$ cat config.mk
export PLATFORM = ihp-sg13g2
export DESIGN_NAME = pc_fetch_ctrl
export DESIGN_NICKNAME = d
export VERILOG_FILES = /design/src/rtl/pc_fetch_ctrl.sv
export SDC_FILE = /design/constraint.sdc
export NUM_CORES = 1
export LEC_CHECK = 0
export BUFFER_PORTS_ARGS = -buffer_cell sg13g2_buf_2
export CELL_PAD_IN_SITES_DETAIL_PLACEMENT = 1
export CELL_PAD_IN_SITES_GLOBAL_PLACEMENT = 2
export CORE_ASPECT_RATIO = 2
export CORE_UTILIZATION = 33
export DETAILED_ROUTE_END_ITERATION = 12
export GPL_TIMING_DRIVEN = 0
export HOLD_SLACK_MARGIN = 0.05
export PLACE_DENSITY_LB_ADDON = 0.25
export SLEW_MARGIN = 20
export SYNTH_ARGS = -nofsm -noshare
export SYNTH_HDL_FRONTEND = slang
export SYNTH_SLANG_ARGS = --single-unit
$ cat constraint.sdc
create_clock -name clk -period 2.6 [get_ports clk]
set_input_delay 0.13 -clock clk [delete_from_list [all_inputs] [get_ports clk]]
set_output_delay 0.13 -clock clk [all_outputs]
set_load 0.01 [all_outputs]
$ cat src/rtl/pc_fetch_ctrl.sv
// pc_fetch_ctrl: architectural PC and fetch sequencing for the MIPS core.
// Resolves next PC (jr > jump > branch > pc+4) under imem_ready/stall.
// Ports: clk, rst (async, active-high), stall, imem_ready, jump, jtarget,
//   branch_taken, branch_imm, jr, jr_addr -> pc_out, pc_plus4,
//   fetch_valid, misalign_fault (sticky until rst).
// Option: define PC_DELAY_SLOT_EN for a one-instruction branch delay slot.
module pc_fetch_ctrl #(
    parameter logic [31:0] RESET_PC = 32'h0040_0000
) (
    input  logic        clk,
    input  logic        rst,
    input  logic        stall,
    input  logic        imem_ready,
    input  logic        jump,
    input  logic [25:0] jtarget,
    input  logic        branch_taken,
    input  logic [15:0] branch_imm,
    input  logic        jr,
    input  logic [31:0] jr_addr,
    output logic [31:0] pc_out,
    output logic [31:0] pc_plus4,
    output logic        fetch_valid,
    output logic        misalign_fault
);

    typedef enum logic [1:0] {
        BOOT  = 2'd0,
        FETCH = 2'd1,
        FAULT = 2'd2
    } state_t;

    state_t      state_q, state_d;
    logic [31:0] pc_q, pc_d;
    logic [31:0] jump_tgt, br_tgt, redir_tgt;
    logic        advance, misalign;
    logic        sel_jr, sel_j, sel_b;

`ifdef PC_DELAY_SLOT_EN
    logic        pend_q, pend_d;
    logic [31:0] tgt_q, tgt_d;
    logic        redirect;
    assign redirect = jr | jump | branch_taken;
`endif

    assign pc_out   = pc_q;
    assign pc_plus4 = pc_q + 32'd4;

    assign jump_tgt = {pc_plus4[31:28], jtarget, 2'b00};
    assign br_tgt   = pc_plus4 + {{14{branch_imm[15]}}, branch_imm, 2'b00};

    // One-hot selects so the lower-priority requests are dropped.
    assign sel_jr = jr;
    assign sel_j  = jump & ~jr;
    assign sel_b  = branch_taken & ~jump & ~jr;

    assign advance  = (state_q == FETCH) && imem_ready && !stall;
    assign misalign = jr && (jr_addr[1:0] != 2'b00);

    always_comb begin
        redir_tgt = pc_plus4;
        unique case (1'b1)
            sel_jr:  redir_tgt = jr_addr;
            sel_j:   redir_tgt = jump_tgt;
            sel_b:   redir_tgt = br_tgt;
            default: redir_tgt = pc_plus4;
        endcase
    end

    always_comb begin
        state_d = state_q;
        pc_d    = pc_q;
`ifdef PC_DELAY_SLOT_EN
        pend_d  = pend_q;
        tgt_d   = tgt_q;
`endif
        case (state_q)
            BOOT:  state_d = FETCH;
            FETCH: begin
                if (advance) begin
`ifdef PC_DELAY_SLOT_EN
                    // Slot instruction: controls ignored, take the target.
                    if (pend_q) begin
                        pc_d   = tgt_q;
                        pend_d = 1'b0;
                    end else if (misalign) begin
                        state_d = FAULT;
                    end else begin
                        pc_d = pc_plus4;
                        if (redirect) begin
                            tgt_d  = redir_tgt;
                            pend_d = 1'b1;
                        end
                    end
`else
                    if (misalign) begin
                        state_d = FAULT;
                    end else begin
                        pc_d = redir_tgt;
                    end
`endif
                end
            end
            FAULT:   state_d = FAULT;
            default: state_d = BOOT;
        endcase
    end

    always_ff @(posedge clk or posedge rst) begin
        if (rst) begin
            state_q <= BOOT;
            pc_q    <= RESET_PC;
`ifdef PC_DELAY_SLOT_EN
            pend_q  <= 1'b0;
            tgt_q   <= 32'd0;
`endif
        end else begin
            state_q <= state_d;
            pc_q    <= pc_d;
`ifdef PC_DELAY_SLOT_EN
            pend_q  <= pend_d;
            tgt_q   <= tgt_d;
`endif
        end
    end

    assign fetch_valid    = (state_q == FETCH);
    assign misalign_fault = (state_q == FAULT);

endmodule

$ cat ihp-sg13g2_excerpts/config.mk
# Some lines of ihp-sg13g2/config.mk
# A value set with ?= is a default, which the design's own settings replace.
export DONT_USE_CELLS += \
sg13g2_lgcp_1 \
sg13g2_sighold \
sg13g2_slgcp_1 \
sg13g2_dfrbp_2
export IO_PLACER_V ?= Metal2
export IO_PLACER_H ?= Metal3
export MIN_ROUTING_LAYER    ?= Metal2
export MAX_ROUTING_LAYER    ?= Metal5
$ cat ihp-sg13g2_excerpts/tech.lef
# Some lines of ihp-sg13g2/lef/sg13g2_tech.lef
LAYER Metal1
  TYPE ROUTING ;
  DIRECTION HORIZONTAL ;
  PITCH 0.42 ;
  WIDTH 0.16 ;
END Metal1
LAYER Metal2
  TYPE ROUTING ;
  DIRECTION VERTICAL ;
  PITCH 0.48 ;
  WIDTH 0.20 ;
END Metal2
LAYER Metal3
  TYPE ROUTING ;
  DIRECTION HORIZONTAL ;
  PITCH 0.42 ;
  WIDTH 0.20 ;
END Metal3
LAYER Metal4
  TYPE ROUTING ;
  DIRECTION VERTICAL ;
  PITCH 0.48 ;
  WIDTH 0.20 ;
END Metal4
LAYER Metal5
  TYPE ROUTING ;
  DIRECTION HORIZONTAL ;
  PITCH 0.42 ;
  WIDTH 0.20 ;
END Metal5
# Some lines of ihp-sg13g2/lef/sg13g2_stdcell.lef
SITE CoreSite
  CLASS CORE ;
  SIZE 0.48 BY 3.78 ;
END CoreSite
$ cat ihp-sg13g2_excerpts/setRC.tcl
# Some lines of ihp-sg13g2/setRC.tcl
# kohm/um and pF/um, for estimates until the routed wires are extracted.
set_layer_rc -layer Metal2 -resistance 2.53519E-03 -capacitance 1.69121E-04
set_layer_rc -layer Metal3 -resistance 1.54329E-03 -capacitance 1.82832E-04
set_layer_rc -layer Metal4 -resistance 6.31424E-04 -capacitance 1.66454E-04
set_layer_rc -layer Metal5 -resistance 6.84051E-04 -capacitance 8.57431E-05
set_wire_rc -signal -resistance 2.07259E-03 -capacitance 1.73072E-04
set_wire_rc -clock -resistance 2.48603E-03 -capacitance 1.44812E-04
$ cat ihp-sg13g2_excerpts/cells.lib
/* Excerpt of the cell library that the flow read, with its values unchanged. Cells: for some kinds
   of gate, the type with the most total area after synthesis of run 1. Some cells of the worst
   setup path after layout of run 1 are included. Some of that path's arcs have their delay table,
   with only the index points near the path's slews and loads. The other tables are samples, cut to
   their first index points. Other cells, attributes and tables are omitted. */
/* ihp-sg13g2/lib/sg13g2_stdcell_typ_1p20V_25C.lib */
library (sg13g2_stdcell_typ_1p20V_25C) {
  delay_model : table_lookup;
  capacitive_load_unit (1,pf);
  leakage_power_unit : "1pW";
  time_unit : "1ns";
  voltage_unit : "1V";
  input_threshold_pct_fall : 50;
  input_threshold_pct_rise : 50;
  nom_temperature : 25;
  nom_voltage : 1.2;
  output_threshold_pct_fall : 50;
  output_threshold_pct_rise : 50;
  slew_lower_threshold_pct_fall : 20;
  slew_lower_threshold_pct_rise : 20;
  slew_upper_threshold_pct_fall : 80;
  slew_upper_threshold_pct_rise : 80;
  operating_conditions (sg13g2_stdcell_typ_1p20V_25C) {
    process : 1;
    temperature : 25;
    voltage : 1.2;
  }
  power_lut_template (POWER_7x7ds1) {
    variable_1 : input_transition_time;
    variable_2 : total_output_net_capacitance;
  }
  lu_table_template (TIMING_DELAY_7x7ds1) {
    variable_1 : input_net_transition;
    variable_2 : total_output_net_capacitance;
  }
  power_lut_template (passive_POWER_7x1ds1) {
    variable_1 : input_transition_time;
  }
  cell (sg13g2_and3_1) {
    area : 12.7008;
    pin (X) {
      direction : "output";
      function : "(A*B*C)";
      timing () {
        related_pin : "B";
        timing_sense : positive_unate;
        timing_type : combinational;
        cell_fall (TIMING_DELAY_7x7ds1) {
          index_1 ("0.0186, 0.0966");
          index_2 ("0.001, 0.0234, 0.039");
          values ( \
            "0.0656577, 0.1233, 0.158554", \
            "0.102498, 0.161188, 0.196473" \
          );
        }
      }
    }
    pin (A) {
      direction : "input";
      capacitance : 0.00253572;
    }
    pin (B) {
      direction : "input";
      capacitance : 0.00251441;
    }
    pin (C) {
      direction : "input";
      capacitance : 0.00252248;
    }
  }
  cell (sg13g2_dfrbpq_1) {
    area : 48.9888;
    cell_leakage_power : 510.516;
    pin (Q) {
      direction : "output";
      function : "IQ";
    }
    pin (CLK) {
      direction : "input";
      capacitance : 0.00276968;
      internal_power () {
        rise_power (passive_POWER_7x1ds1) {
          index_1 ("0.0186, 0.0966");
          values ( \
            "0.0110468, 0.0106605" \
          );
        }
      }
    }
    pin (D) {
      direction : "input";
      capacitance : 0.00141962;
    }
    pin (RESET_B) {
      direction : "input";
      capacitance : 0.00508666;
    }
    ff (IQ,IQN) {
      clear : "RESET_B'";
      clocked_on : "CLK";
      next_state : "D";
    }
  }
  cell (sg13g2_nand2_2) {
    area : 10.8864;
    pin (Y) {
      direction : "output";
      function : "!(A*B)";
      timing () {
        related_pin : "A";
        timing_sense : negative_unate;
        timing_type : combinational;
        cell_fall (TIMING_DELAY_7x7ds1) {
          index_1 ("0.0966, 0.174, 0.3294, 0.6408");
          index_2 ("0.001, 0.0468");
          values ( \
            "0.0486642, 0.169885", \
            "0.0604594, 0.205843", \
            "0.0763355, 0.262417", \
            "0.099341, 0.346731" \
          );
        }
      }
    }
    pin (A) {
      direction : "input";
      capacitance : 0.00559162;
    }
    pin (B) {
      direction : "input";
      capacitance : 0.00571313;
    }
  }
  cell (sg13g2_nor2_1) {
    area : 7.2576;
    cell_leakage_power : 82.9235;
    pin (Y) {
      direction : "output";
      function : "!(A+B)";
    }
    pin (A) {
      direction : "input";
      capacitance : 0.00304068;
    }
    pin (B) {
      direction : "input";
      capacitance : 0.00291906;
    }
  }
  cell (sg13g2_o21ai_1) {
    area : 9.072;
    cell_leakage_power : 126.64;
    pin (Y) {
      direction : "output";
      function : "!((A1+A2)*B1)";
      timing () {
        related_pin : "A1";
        timing_sense : negative_unate;
        timing_type : combinational;
        cell_fall (TIMING_DELAY_7x7ds1) {
          index_1 ("0.0186, 0.0966, 0.174, 0.3294");
          index_2 ("0.001, 0.0234, 0.039");
          values ( \
            "0.0463427, 0.141384, 0.206096", \
            "0.0732122, 0.176555, 0.241735", \
            "0.089886, 0.206298, 0.274053", \
            "0.11147, 0.254549, 0.329951" \
          );
        }
      }
      internal_power () {
        related_pin : "B1";
        rise_power (POWER_7x7ds1) {
          index_1 ("0.0186, 0.0966");
          index_2 ("0.001, 0.0234, 0.039");
          values ( \
            "0.00172614, 0.00224959, 0.00224182", \
            "0.00156982, 0.00200902, 0.00204874" \
          );
        }
      }
    }
    pin (A1) {
      direction : "input";
      capacitance : 0.00337155;
    }
    pin (A2) {
      direction : "input";
      capacitance : 0.0033406;
    }
    pin (B1) {
      direction : "input";
      capacitance : 0.00320963;
    }
  }
  cell (sg13g2_or4_1) {
    area : 14.5152;
    pin (X) {
      direction : "output";
      function : "(A+B+C+D)";
      timing () {
        related_pin : "C";
        timing_sense : positive_unate;
        timing_type : combinational;
        cell_fall (TIMING_DELAY_7x7ds1) {
          index_1 ("0.0186, 0.0966");
          index_2 ("0.001, 0.0234");
          values ( \
            "0.166238, 0.252877", \
            "0.191865, 0.279143" \
          );
        }
      }
    }
    pin (A) {
      direction : "input";
      capacitance : 0.00258785;
    }
    pin (B) {
      direction : "input";
      capacitance : 0.00249715;
    }
    pin (C) {
      direction : "input";
      capacitance : 0.00246439;
    }
    pin (D) {
      direction : "input";
      capacitance : 0.00238229;
    }
  }
}
; ---- After elaboration in Yosys (flattened, before gate mapping)
; Index checks and enable logic that the tools add are counted.
[word_totals]
input_bits = 81
out_inout_bits = 66
ff_bits = 34
word_cells = 26
[op_classes]
mux = 4
n_bitwise = 6
eq_ne = 4
n_addsub = 2
reduce_logical = 8
[ops]
columns = cell, count
row1 = case mux 32 bit (3 select lines), 1
row2 = "adder 32 x 3 -> 32 bit, second input constant", 1
row3 = adder 32 bit, 1
row4 = case mux 2 bit (3 select lines), 1
row5 = two-way mux 2 bit, 2
row6 = "inequality test 2 x 1 -> 1 bit, second input constant", 2
row7 = AND 1 bit, 3
row8 = logical AND 1 bit, 3
row9 = inverter 1 bit, 3
row10 = AND reduction 3 bit, 1
row11 = "equality test 2 x 1 -> 1 bit, second input constant", 1
row12 = "equality test 2 bit, second input constant", 1
row13 = logical NOT 2 bit, 1
row14 = AND reduction 2 bit, 1
row15 = nonzero test 2 bit, 1
row16 = logical NOT 1 bit, 1

; ---- Longest topological paths before layout
; Gate-level depths: netlist of run 1.
[logic_depth]
word_depth = 5
depth_mapped = 17
depth_no_buf = 12

; ---- Worst setup path before layout of run 1
; OpenSTA, ideal clock, no wires.
[synth_timing]
path_type = register to register
startpoint = register pc_q[4], in the netlist pc_out[4]
endpoint = register pc_q[22], in the netlist pc_out[22]
period_less_slack_ns = 2.223
stages_incl_launch_ff = 17
n_path_buf = 5
required_time_ns = 2.483
t_arrival_ns = 2.106
slack_ns = 0.377
setup_time_ns = 0.117
cell_sequence = dfrbpq_1 buf_8 nand3_1 buf_4 nor2_1 mux2_1 a21o_1 o21ai_1 buf_4 nand3_1 buf_4 a221oi_1 or2_1 buf_8 mux2_2 a21o_1 and3_1
[synth_via]
elab_chain_cells = 3
[synth_rtl]
columns = item, line_no
row1 = start: declaration, 33  ; logic [31:0] pc_q, pc_d;
row2 = start signal: assignment, 118  ; pc_q <= pc_d;
row3 = adder 32 x 3 -> 32 bit (*), 46  ; assign pc_plus4 = pc_q + 32'd4;
row4 = adder 32 bit, 49  ; assign br_tgt = pc_plus4 + {{14{branch_imm[15]}}, branch_imm, 2'b00};
row5 = case mux 32 bit (3 select lines) (*), 61  ; unique case (1'b1)
; Every way passes the cells marked *; elsewhere a longest branch is shown, timed or not.
; A chain may end at the register's enable or synchronous reset.

; ---- Worst setup path in the final report of run 1
[layout_timing]
startpoint = register pc_q[7], in the netlist pc_out[7]
endpoint = register pc_q[22], in the netlist pc_out[22]
; The elaborated chain is that of the path after synthesis.

; ---- Use of the excerpt's cells after synthesis of run 1
[synth_cells_by_type]
columns = lib_cell, count, total_area_um2
row1 = dfrbpq_1, 34, 1665.6
row2 = o21ai_1, 73, 662.3
row3 = nor2_1, 74, 537.1
row4 = and3_1, 14, 177.8
row5 = or4_1, 6, 87.1
row6 = nand2_2, 2, 21.8
row7 = types not in the excerpt (31), 607, 6245.8
row8 = total, 810, 9397.4

; ---- Worst setup path after layout of run 1, arc by arc
; Loads are pin plus wire capacitance. Wire resistance can move a delay away from a plain table lookup.
[layout_launch]
path_type = register to register
launch_clk_at_ns = 0.1811
[layout_path_arcs]
columns = lib_cell, arc, edge_in_out, wire_delay_in_ns, input_transition_ns, load_cap_pF, arc_delay_ns, t_out_ns
row1 = dfrbpq_2, CLK->Q, rise->rise, 0.0000, 0.0318, 0.0177, 0.1998, 0.3810
row2 = buf_8, A->X, rise->rise, 0.0002, 0.0485, 0.0358, 0.0839, 0.4650
row3 = buf_16, A->X, rise->rise, 0.0004, 0.0314, 0.0436, 0.0704, 0.5358
row4 = nand3_1, C->Y, rise->fall, 0.0005, 0.0248, 0.0060, 0.0893, 0.6256
row5 = buf_2, A->X, fall->fall, 0.0000, 0.0791, 0.0516, 0.1562, 0.7818
row6 = or4_1, C->X, fall->fall, 0.0018, 0.0880, 0.0041, 0.2010, 0.9846
row7 = buf_2, A->X, fall->fall, 0.0000, 0.0447, 0.0318, 0.1144, 1.0990
row8 = nor4_2, D->Y, fall->rise, 0.0006, 0.0609, 0.0047, 0.0981, 1.1977
row9 = o21ai_1, A1->Y, rise->fall, 0.0000, 0.1104, 0.0178, 0.1551, 1.3528
row10 = a221oi_1, A2->Y, fall->rise, 0.0005, 0.1249, 0.0136, 0.2702, 1.6235
row11 = nand2_2, A->Y, rise->fall, 0.0002, 0.2301, 0.0149, 0.1148, 1.7384
row12 = a221oi_1, B2->Y, fall->rise, 0.0001, 0.0866, 0.0043, 0.1618, 1.9004
row13 = buf_2, A->X, rise->rise, 0.0000, 0.1234, 0.0266, 0.1416, 2.0420
row14 = or2_1, A->X, rise->rise, 0.0008, 0.0659, 0.0099, 0.1051, 2.1479
row15 = buf_8, A->X, rise->rise, 0.0001, 0.0497, 0.0262, 0.0808, 2.2288
row16 = buf_16, A->X, rise->rise, 0.0004, 0.0273, 0.0528, 0.0699, 2.2991
row17 = buf_1, A->X, rise->rise, 0.0018, 0.0267, 0.0068, 0.0701, 2.3711
row18 = mux2_2, S->X, rise->fall, 0.0001, 0.0368, 0.0091, 0.1817, 2.5528
row19 = a21o_1, A2->X, fall->fall, 0.0001, 0.0454, 0.0030, 0.1170, 2.6699
row20 = and3_1, B->X, fall->fall, 0.0000, 0.0288, 0.0024, 0.0740, 2.7439
[layout_capture]
t_arrival_ns = 2.7439
required_time_ns = 2.6694
slack_ns = -0.0745

==> out/metrics.yaml, run 1 <==
synth:
  synth_area_leaders: "dfrbpq_1 (18%), o21ai_1 (7.0%), nor2_1 (5.7%)"
  yosysTopAreaCell: "dfrbpq_1"
  synth_cells: 810
  synth_area_per_cell_um2: 11.6
  synth_top_area_frac: 0.177
  synth_area_um2: 9400
  ys_ff_latch: 34
  yosysWarnings: 1
  ys_seq_area_frac: 0.177
  yosys_most_used_dff: "dfrbpq_1"
  syn_nets: 891
  ys_types: 37
routing:
  metal2_length_um: 21000
  drt_iter0_markers: 581
  top_layer: "Metal4"
  viasPerCell: 6.74
  first_pass_iters: 4
  dr_wl_metal3_um: 14900
  wirelength_um: 39200
  wl_per_cell_um: 36.1
  vias: 7307
  route.metal4.wl_um: 3230
  final_antenna_net_count: 0
  drcViolationCount: 0
worst_setup_path:
  end_kind: "flip-flop"
  start_kind: "flip-flop"
  crit_type: "flip-flop to flip-flop"
  required_ps: 2670
  worst-path-max-fanout: 8
  cp.arrival_ps: 2740
power_and_ir_drop:
  p_comb_frac: 0.589
  ir_worst_vdd_mv: 3.70
  powerDensity_nw_per_um2: 278
  p_clk_frac: 0.133
  p_sw_mw: 1.38
  swShare: 0.404
  p_leak_nw: 927
  p_seq_frac: 0.278
  power_mw: 3.41
  p_int_mw: 2.03
clock_network:
  cts_max_level: 3
  clockBufferDepth: 2
  numCtsBuffers: 9
  path_clk_slew_ps: 30
  cts_root_buf: "buf_8"
  cts_hold_buf: 0
  cts_tree: "built"
  clk_latency_ps: 180
  clkSinkCount: 34
global_routing:
  grt_usage: 0.122
  grt_max_degree: 9
  grt_pass1_vias: 6933
  grt_pass1_wl_um: 55900
  grt_antenna_before_repair: 0
  grt_remaining_overflow: 0
final_layout:
  antenna_cells: 0
  fin_cells: 1084
  nets: 1161
  final_common_cell: "buf_2"
  areaGrowthSynthToFinish_pct: 30.7
  final_cell_mix: "buf_2 (162), buf_1 (157), o21ai_1 (73), nor2_1 (70), nand2_1 (69)"
  stdcell_area_um2: 12300
  layout-drive-gt1-share: 0.227
timing:
  final.setup.worst_slack_ps: -74.5
  period_share: 1.03
  tightest_slew_ps: 357
  slew_headroom: 0.857
  skew_ps: 5.77
  fmax_mhz: 374
  hold_viol: 0
  setup_viol: 12
  finalMaxSlewViolations: 0
  rsz0062_at_grt: "true"
  fin_crit_ps: 2670
  drv_fanout: 0
placement:
  postPlaceCellArea_um2: 11000
  io_buffers: 135
  place_inst: 1000
  globalplace.congestion: 0.568
  hpwlAfterDp_um: 32000
floorplanning:
  rows: 62
  top_level_ports: 147
  tapCellCount: 0
  initial_core_util: 0.337
  die-area_um2: 42200
  core_um2: 27900
  die_h_um: 274
  die_w_um: 154
status:
  violations: "negative setup slack"
  status: "finished with violations"
worst_hold_path:
  hp-class: "input pin to flip-flop"
run:
  drv_cap: 0
[layout make-up]
type,count,area [um^2]
plain buffers,94,963
clock buffers,9,212
clock inverters,6,32.7
fillers,2203,15600
inverters,46,254
multi-input cells,635,6660
flip-flops and latches,34,1670
repair buffers,260,2480
[worst paths after layout]
kind,slack [ps],cells after the start,startpoint,endpoint
setup / recovery,-70,19,pc_out[7]$_DFFE_PP0P_,pc_out[22]$_DFFE_PP1P_
hold / removal,180,3,jr_addr[16],pc_out[16]$_DFFE_PP0P_
setup reg to reg,-70,19,pc_out[7]$_DFFE_PP0P_,pc_out[22]$_DFFE_PP1P_
hold reg to reg,260,1,state_q[1]$_DFFE_PP0P_,state_q[0]$_DFFE_PP0P_
max in group asynchronous,1390,6,rst,pc_out[31]$_DFFE_PP0P_
min in group asynchronous,330,3,rst,pc_out[9]$_DFFE_PP0P_
[cell usage after synthesis (13+ instances only)]
| library cell | instances |
|---|---|
| nand3_1 | 38 |
| a21oi_1 | 53 |
| a21o_1 | 18 |
| nor4_1 | 19 |
| nor2_1 | 74 |
| mux2_1 | 18 |
| nor2b_1 | 14 |
| nor3_1 | 30 |
| and3_1 | 14 |
| xnor2_1 | 37 |
| nand2_1 | 72 |
| dfrbpq_1 | 34 |
| a22oi_1 | 32 |
| o21ai_1 | 73 |
| and2_1 | 17 |
| a221oi_1 | 22 |
| buf_1 | 63 |
| inv_1 | 44 |
| nand4_1 | 19 |
| xor2_1 | 13 |
| nand2b_1 | 21 |
[logic make-up (layout without fill, tap and decap cells)]
group / after synthesis / after routing / synth area share
compound gates: 200 / 200 / 0.220
xor+xnor: 50 / 50 / 0.0772
buf+inv: 141 / 415 / 0.127
flops: 34 / 34 / 0.177
mux: 20 / 20 / 0.0409
simple gates: 365 / 365 / 0.358
[routing by layer]
metal / track usage / vias to the layer above
Metal1: - / 3406
Metal3: 0.161 / 348
Metal2: 0.333 / 3553
Metal4: 0.0126 / 0
Metal5: 0 / -
[sequential cells by signal, summed over array words and instances (netlist names)]
| name | flops |
|---|---|
| pc_out | 32 |
| state_q | 2 |
[power by group through the flow]
stage	registers, mW	clock network [mW]	logic (mW)
5_1_grt	0.957	0.482	2.17
4_1_cts	0.942	0.456	1.92
3_5_place_dp	0.946	0	1.74
2_1_floorplan	0.953	0	1.05
3_3_place_gp	0.946	0	1.67
6_report	0.946	0.455	2.01
[critical path, cell delays in order (launching register included)]
cell,delay [ps]
dfrbpq_2,200
buf_8,80
buf_16,70
nand3_1,90
buf_2,160
or4_1,200
buf_2,110
nor4_2,100
o21ai_1,160
a221oi_1,270
nand2_2,110
a221oi_1,160
buf_2,140
or2_1,110
buf_8,80
buf_16,70
buf_1,70
mux2_2,180
a21o_1,120
and3_1,70
[per-stage QoR]
stage	hold slack (ps)	utilization	setup TNS, ps	setup slack (ps)
after CTS	163	0.426	-244	-61.6
after detailed placement	256	0.395	-14410	-1090
after global placement	246	0.381	-2240	-355
after floorplan	236	-	0	377
after global routing	174	0.440	-2850	-260
final	177	0.440	-515	-74.5
[repair_timing]
action,in CTS,in global routing
pin swaps,39,44
setup endpoints to repair,22,19
resized for setup,54,21
setup buffers,35,37
Power figures use the tool's default switching activity.
==> inputs of run 2 (changes only) <==
- CTS_BUF_LIST: default -> sg13g2_buf_4
- SETUP_SLACK_MARGIN: default -> 0.15
- SKIP_LAST_GASP: default -> 1
==> run 2 against run 1 <==
The run still ends with negative setup slack unresolved. First-iteration DRC count increased by 13%. Core utilization rose by 0.25 points. Maximum frequency down 2.2%. Register-to-register slack worse by 60 ps. Flip-flop and latch count unchanged. Power decreased by 3.0%. Die area stayed put. Via count shrank 0.40%. Design area grew 0.56%. Critical path type unchanged.
==> out/metrics.yaml, run 2 (synthesis gave the netlist of run 1 again) <==
timing:
  finalMaxSlewViolations: 0
  drv_fanout: 0
  holdWs_ps: 119
  hold_viol: 0
  period_share: 1.05
  fin_crit_ps: 2730
  setup_viol: 13
  slew_headroom: 0.857
  final.setup.worst_slack_ps: -134
  tightest_slew_ps: 358
  rsz0062_at_grt: "true"
  fmax_mhz: 366
  skew_ps: 10.7
power_and_ir_drop:
  powerDensity_nw_per_um2: 268
  ir_worst_vdd_mv: 5.45
  p_leak_nw: 918
  power_mw: 3.31
routing:
  wl_per_cell_um: 36.0
  drt_iter0_markers: 657
  wirelength_um: 39400
  final_antenna_net_count: 0
  vias: 7278
  first_pass_iters: 5
  drcViolationCount: 0
  viasPerCell: 6.65
final_layout:
  areaGrowthSynthToFinish_pct: 31.4
  nets: 1172
  largest_reg_flops: 32
  fillers: 2210
  antenna_cells: 0
  final_cell_mix: "buf_2 (166), buf_1 (160), o21ai_1 (73), nand2_1 (70), nor2_1 (70)"
  layout-drive-gt1-share: 0.236
  final_common_cell: "buf_2"
worst_hold_path:
  whs_endpoint: "pc_out[16]$_DFFE_PP0P_"
  hp-class: "input pin to flip-flop"
  hold_path_depth: 3
  min-delay-start: "jr_addr[16]"
clock_network:
  cts_tree: "built"
  clkSinkCount: 34
  numCtsBuffers: 9
  clockBufferDepth: 2
  cts_root_buf: "buf_4"
  path_clk_slew_ps: 50
  cts_max_level: 3
  clk_latency_ps: 240
global_routing:
  grt_remaining_overflow: 0
  grt_antenna_before_repair: 0
  grt_usage: 0.123
  grt_max_degree: 9
  grt_pass1_vias: 6989
  grt_pass1_wl_um: 56400
run:
  drv_cap: 0
floorplanning:
  rows: 62
  core_um2: 27900
  tapCellCount: 0
  die-area_um2: 42200
  top_level_ports: 147
  die_w_um: 154
  die_h_um: 274
  initial_core_util: 0.337
worst_setup_path:
  startpoint: "pc_out[2]$_DFFE_PP0P_"
  r2r_start: "pc_out[2]$_DFFE_PP0P_"
  r2r_slack_ps: -130
  required_ps: 2730
  end_kind: "flip-flop"
  reg2reg_depth: 20
  crit_type: "flip-flop to flip-flop"
  start_kind: "flip-flop"
  cp.arrival_ps: 2860
  worst-path-max-fanout: 8
  r2r_end: "pc_out[22]$_DFFE_PP1P_"
status:
  violations: "negative setup slack"
  status: "finished with violations"
placement:
  io_buffers: 135
  globalplace.congestion: 0.568
  hpwlAfterDp_um: 32000
-- run 2: cell count changes in the layout (fill, tap and decap cells not counted), sizes merged --
cell,change
buf,+11
-- run 2: cell type report --
cell class / count / area, um^2 / area share
Buffer: 95 / 973 / 0.0788
Clock buffer: 9 / 131 / 0.0106
Clock inverter: 6 / 32.7 / 0.00264
Inverter: 46 / 254 / 0.0206
Multi-Input combinational cell: 635 / 6690 / 0.542
Sequential cell: 34 / 1670 / 0.136
Timing Repair Buffer: 270 / 2600 / 0.210
-- run 2: how the worst max path moves through the flow --
| stage | endpoint | slack (ps) | cells past startpoint |
|---|---|---|---|
| 5_1_grt | pc_out[24]$_DFFE_PP0P_ | -300 | 21 |
| 3_3_place_gp | pc_out[30]$_DFFE_PP0P_ | -360 | 14 |
| 3_5_place_dp | pc_out[26]$_DFFE_PP0P_ | -1090 | 22 |
| 6_report | pc_out[22]$_DFFE_PP1P_ | -130 | 20 |
| 2_1_floorplan | pc_out[22]$_DFFE_PP1P_ | 380 | 16 |
| 4_1_cts | pc_out[31]$_DFFE_PP0P_ | -40 | 20 |
-- run 2: where the power goes --
part	internal (mW)	total [mW]	switching, mW
logic	0.930	2.07	1.14
clock network	0.134	0.300	0.165
registers	0.875	0.938	0.0636
-- run 2: per-stage QoR --
step	cells	utilization	area [um^2]	setup TNS (ps)	setup WS (ps)
2_1_floorplan	810	-	9400	0	377
3_3_place_gp	945	0.381	10600	-2240	-355
3_5_place_dp	1000	0.395	11000	-14410	-1090
4_1_cts	1067	0.430	12000	-156	-38.3
5_1_grt	1095	0.443	12300	-3530	-300
6_report	1095	0.443	12300	-1110	-134
-- run 2: what timing repair did --
item / CTS / global route
hold buffers: 0 / 0
setup buffers: 52 / 28
endpoints found under the setup margin: 29 / 23
resized for setup: 60 / 21
pin swaps: 49 / 38
-- run 2: worst max-delay path: stages, from the launching register on --
cell	delay (ps)
dfrbpq_2	200
buf_8	80
buf_1	80
nand3_1	110
buf_4	110
buf_16	80
or4_1	200
buf_2	110
nor4_2	100
o21ai_1	150
a221oi_1	270
nand2_2	130
a221oi_1	160
buf_2	140
or2_1	100
buf_8	80
buf_16	70
buf_1	70
mux2_2	180
a21o_1	120
and3_1	70
-- run 2: layer usage --
layer,up-vias,global-route usage,wire length [um]
Metal2,3464,0.332,20500
Metal5,-,0,10
Metal4,2,0.0172,3940
Metal1,3423,-,-
Metal3,389,0.162,14900
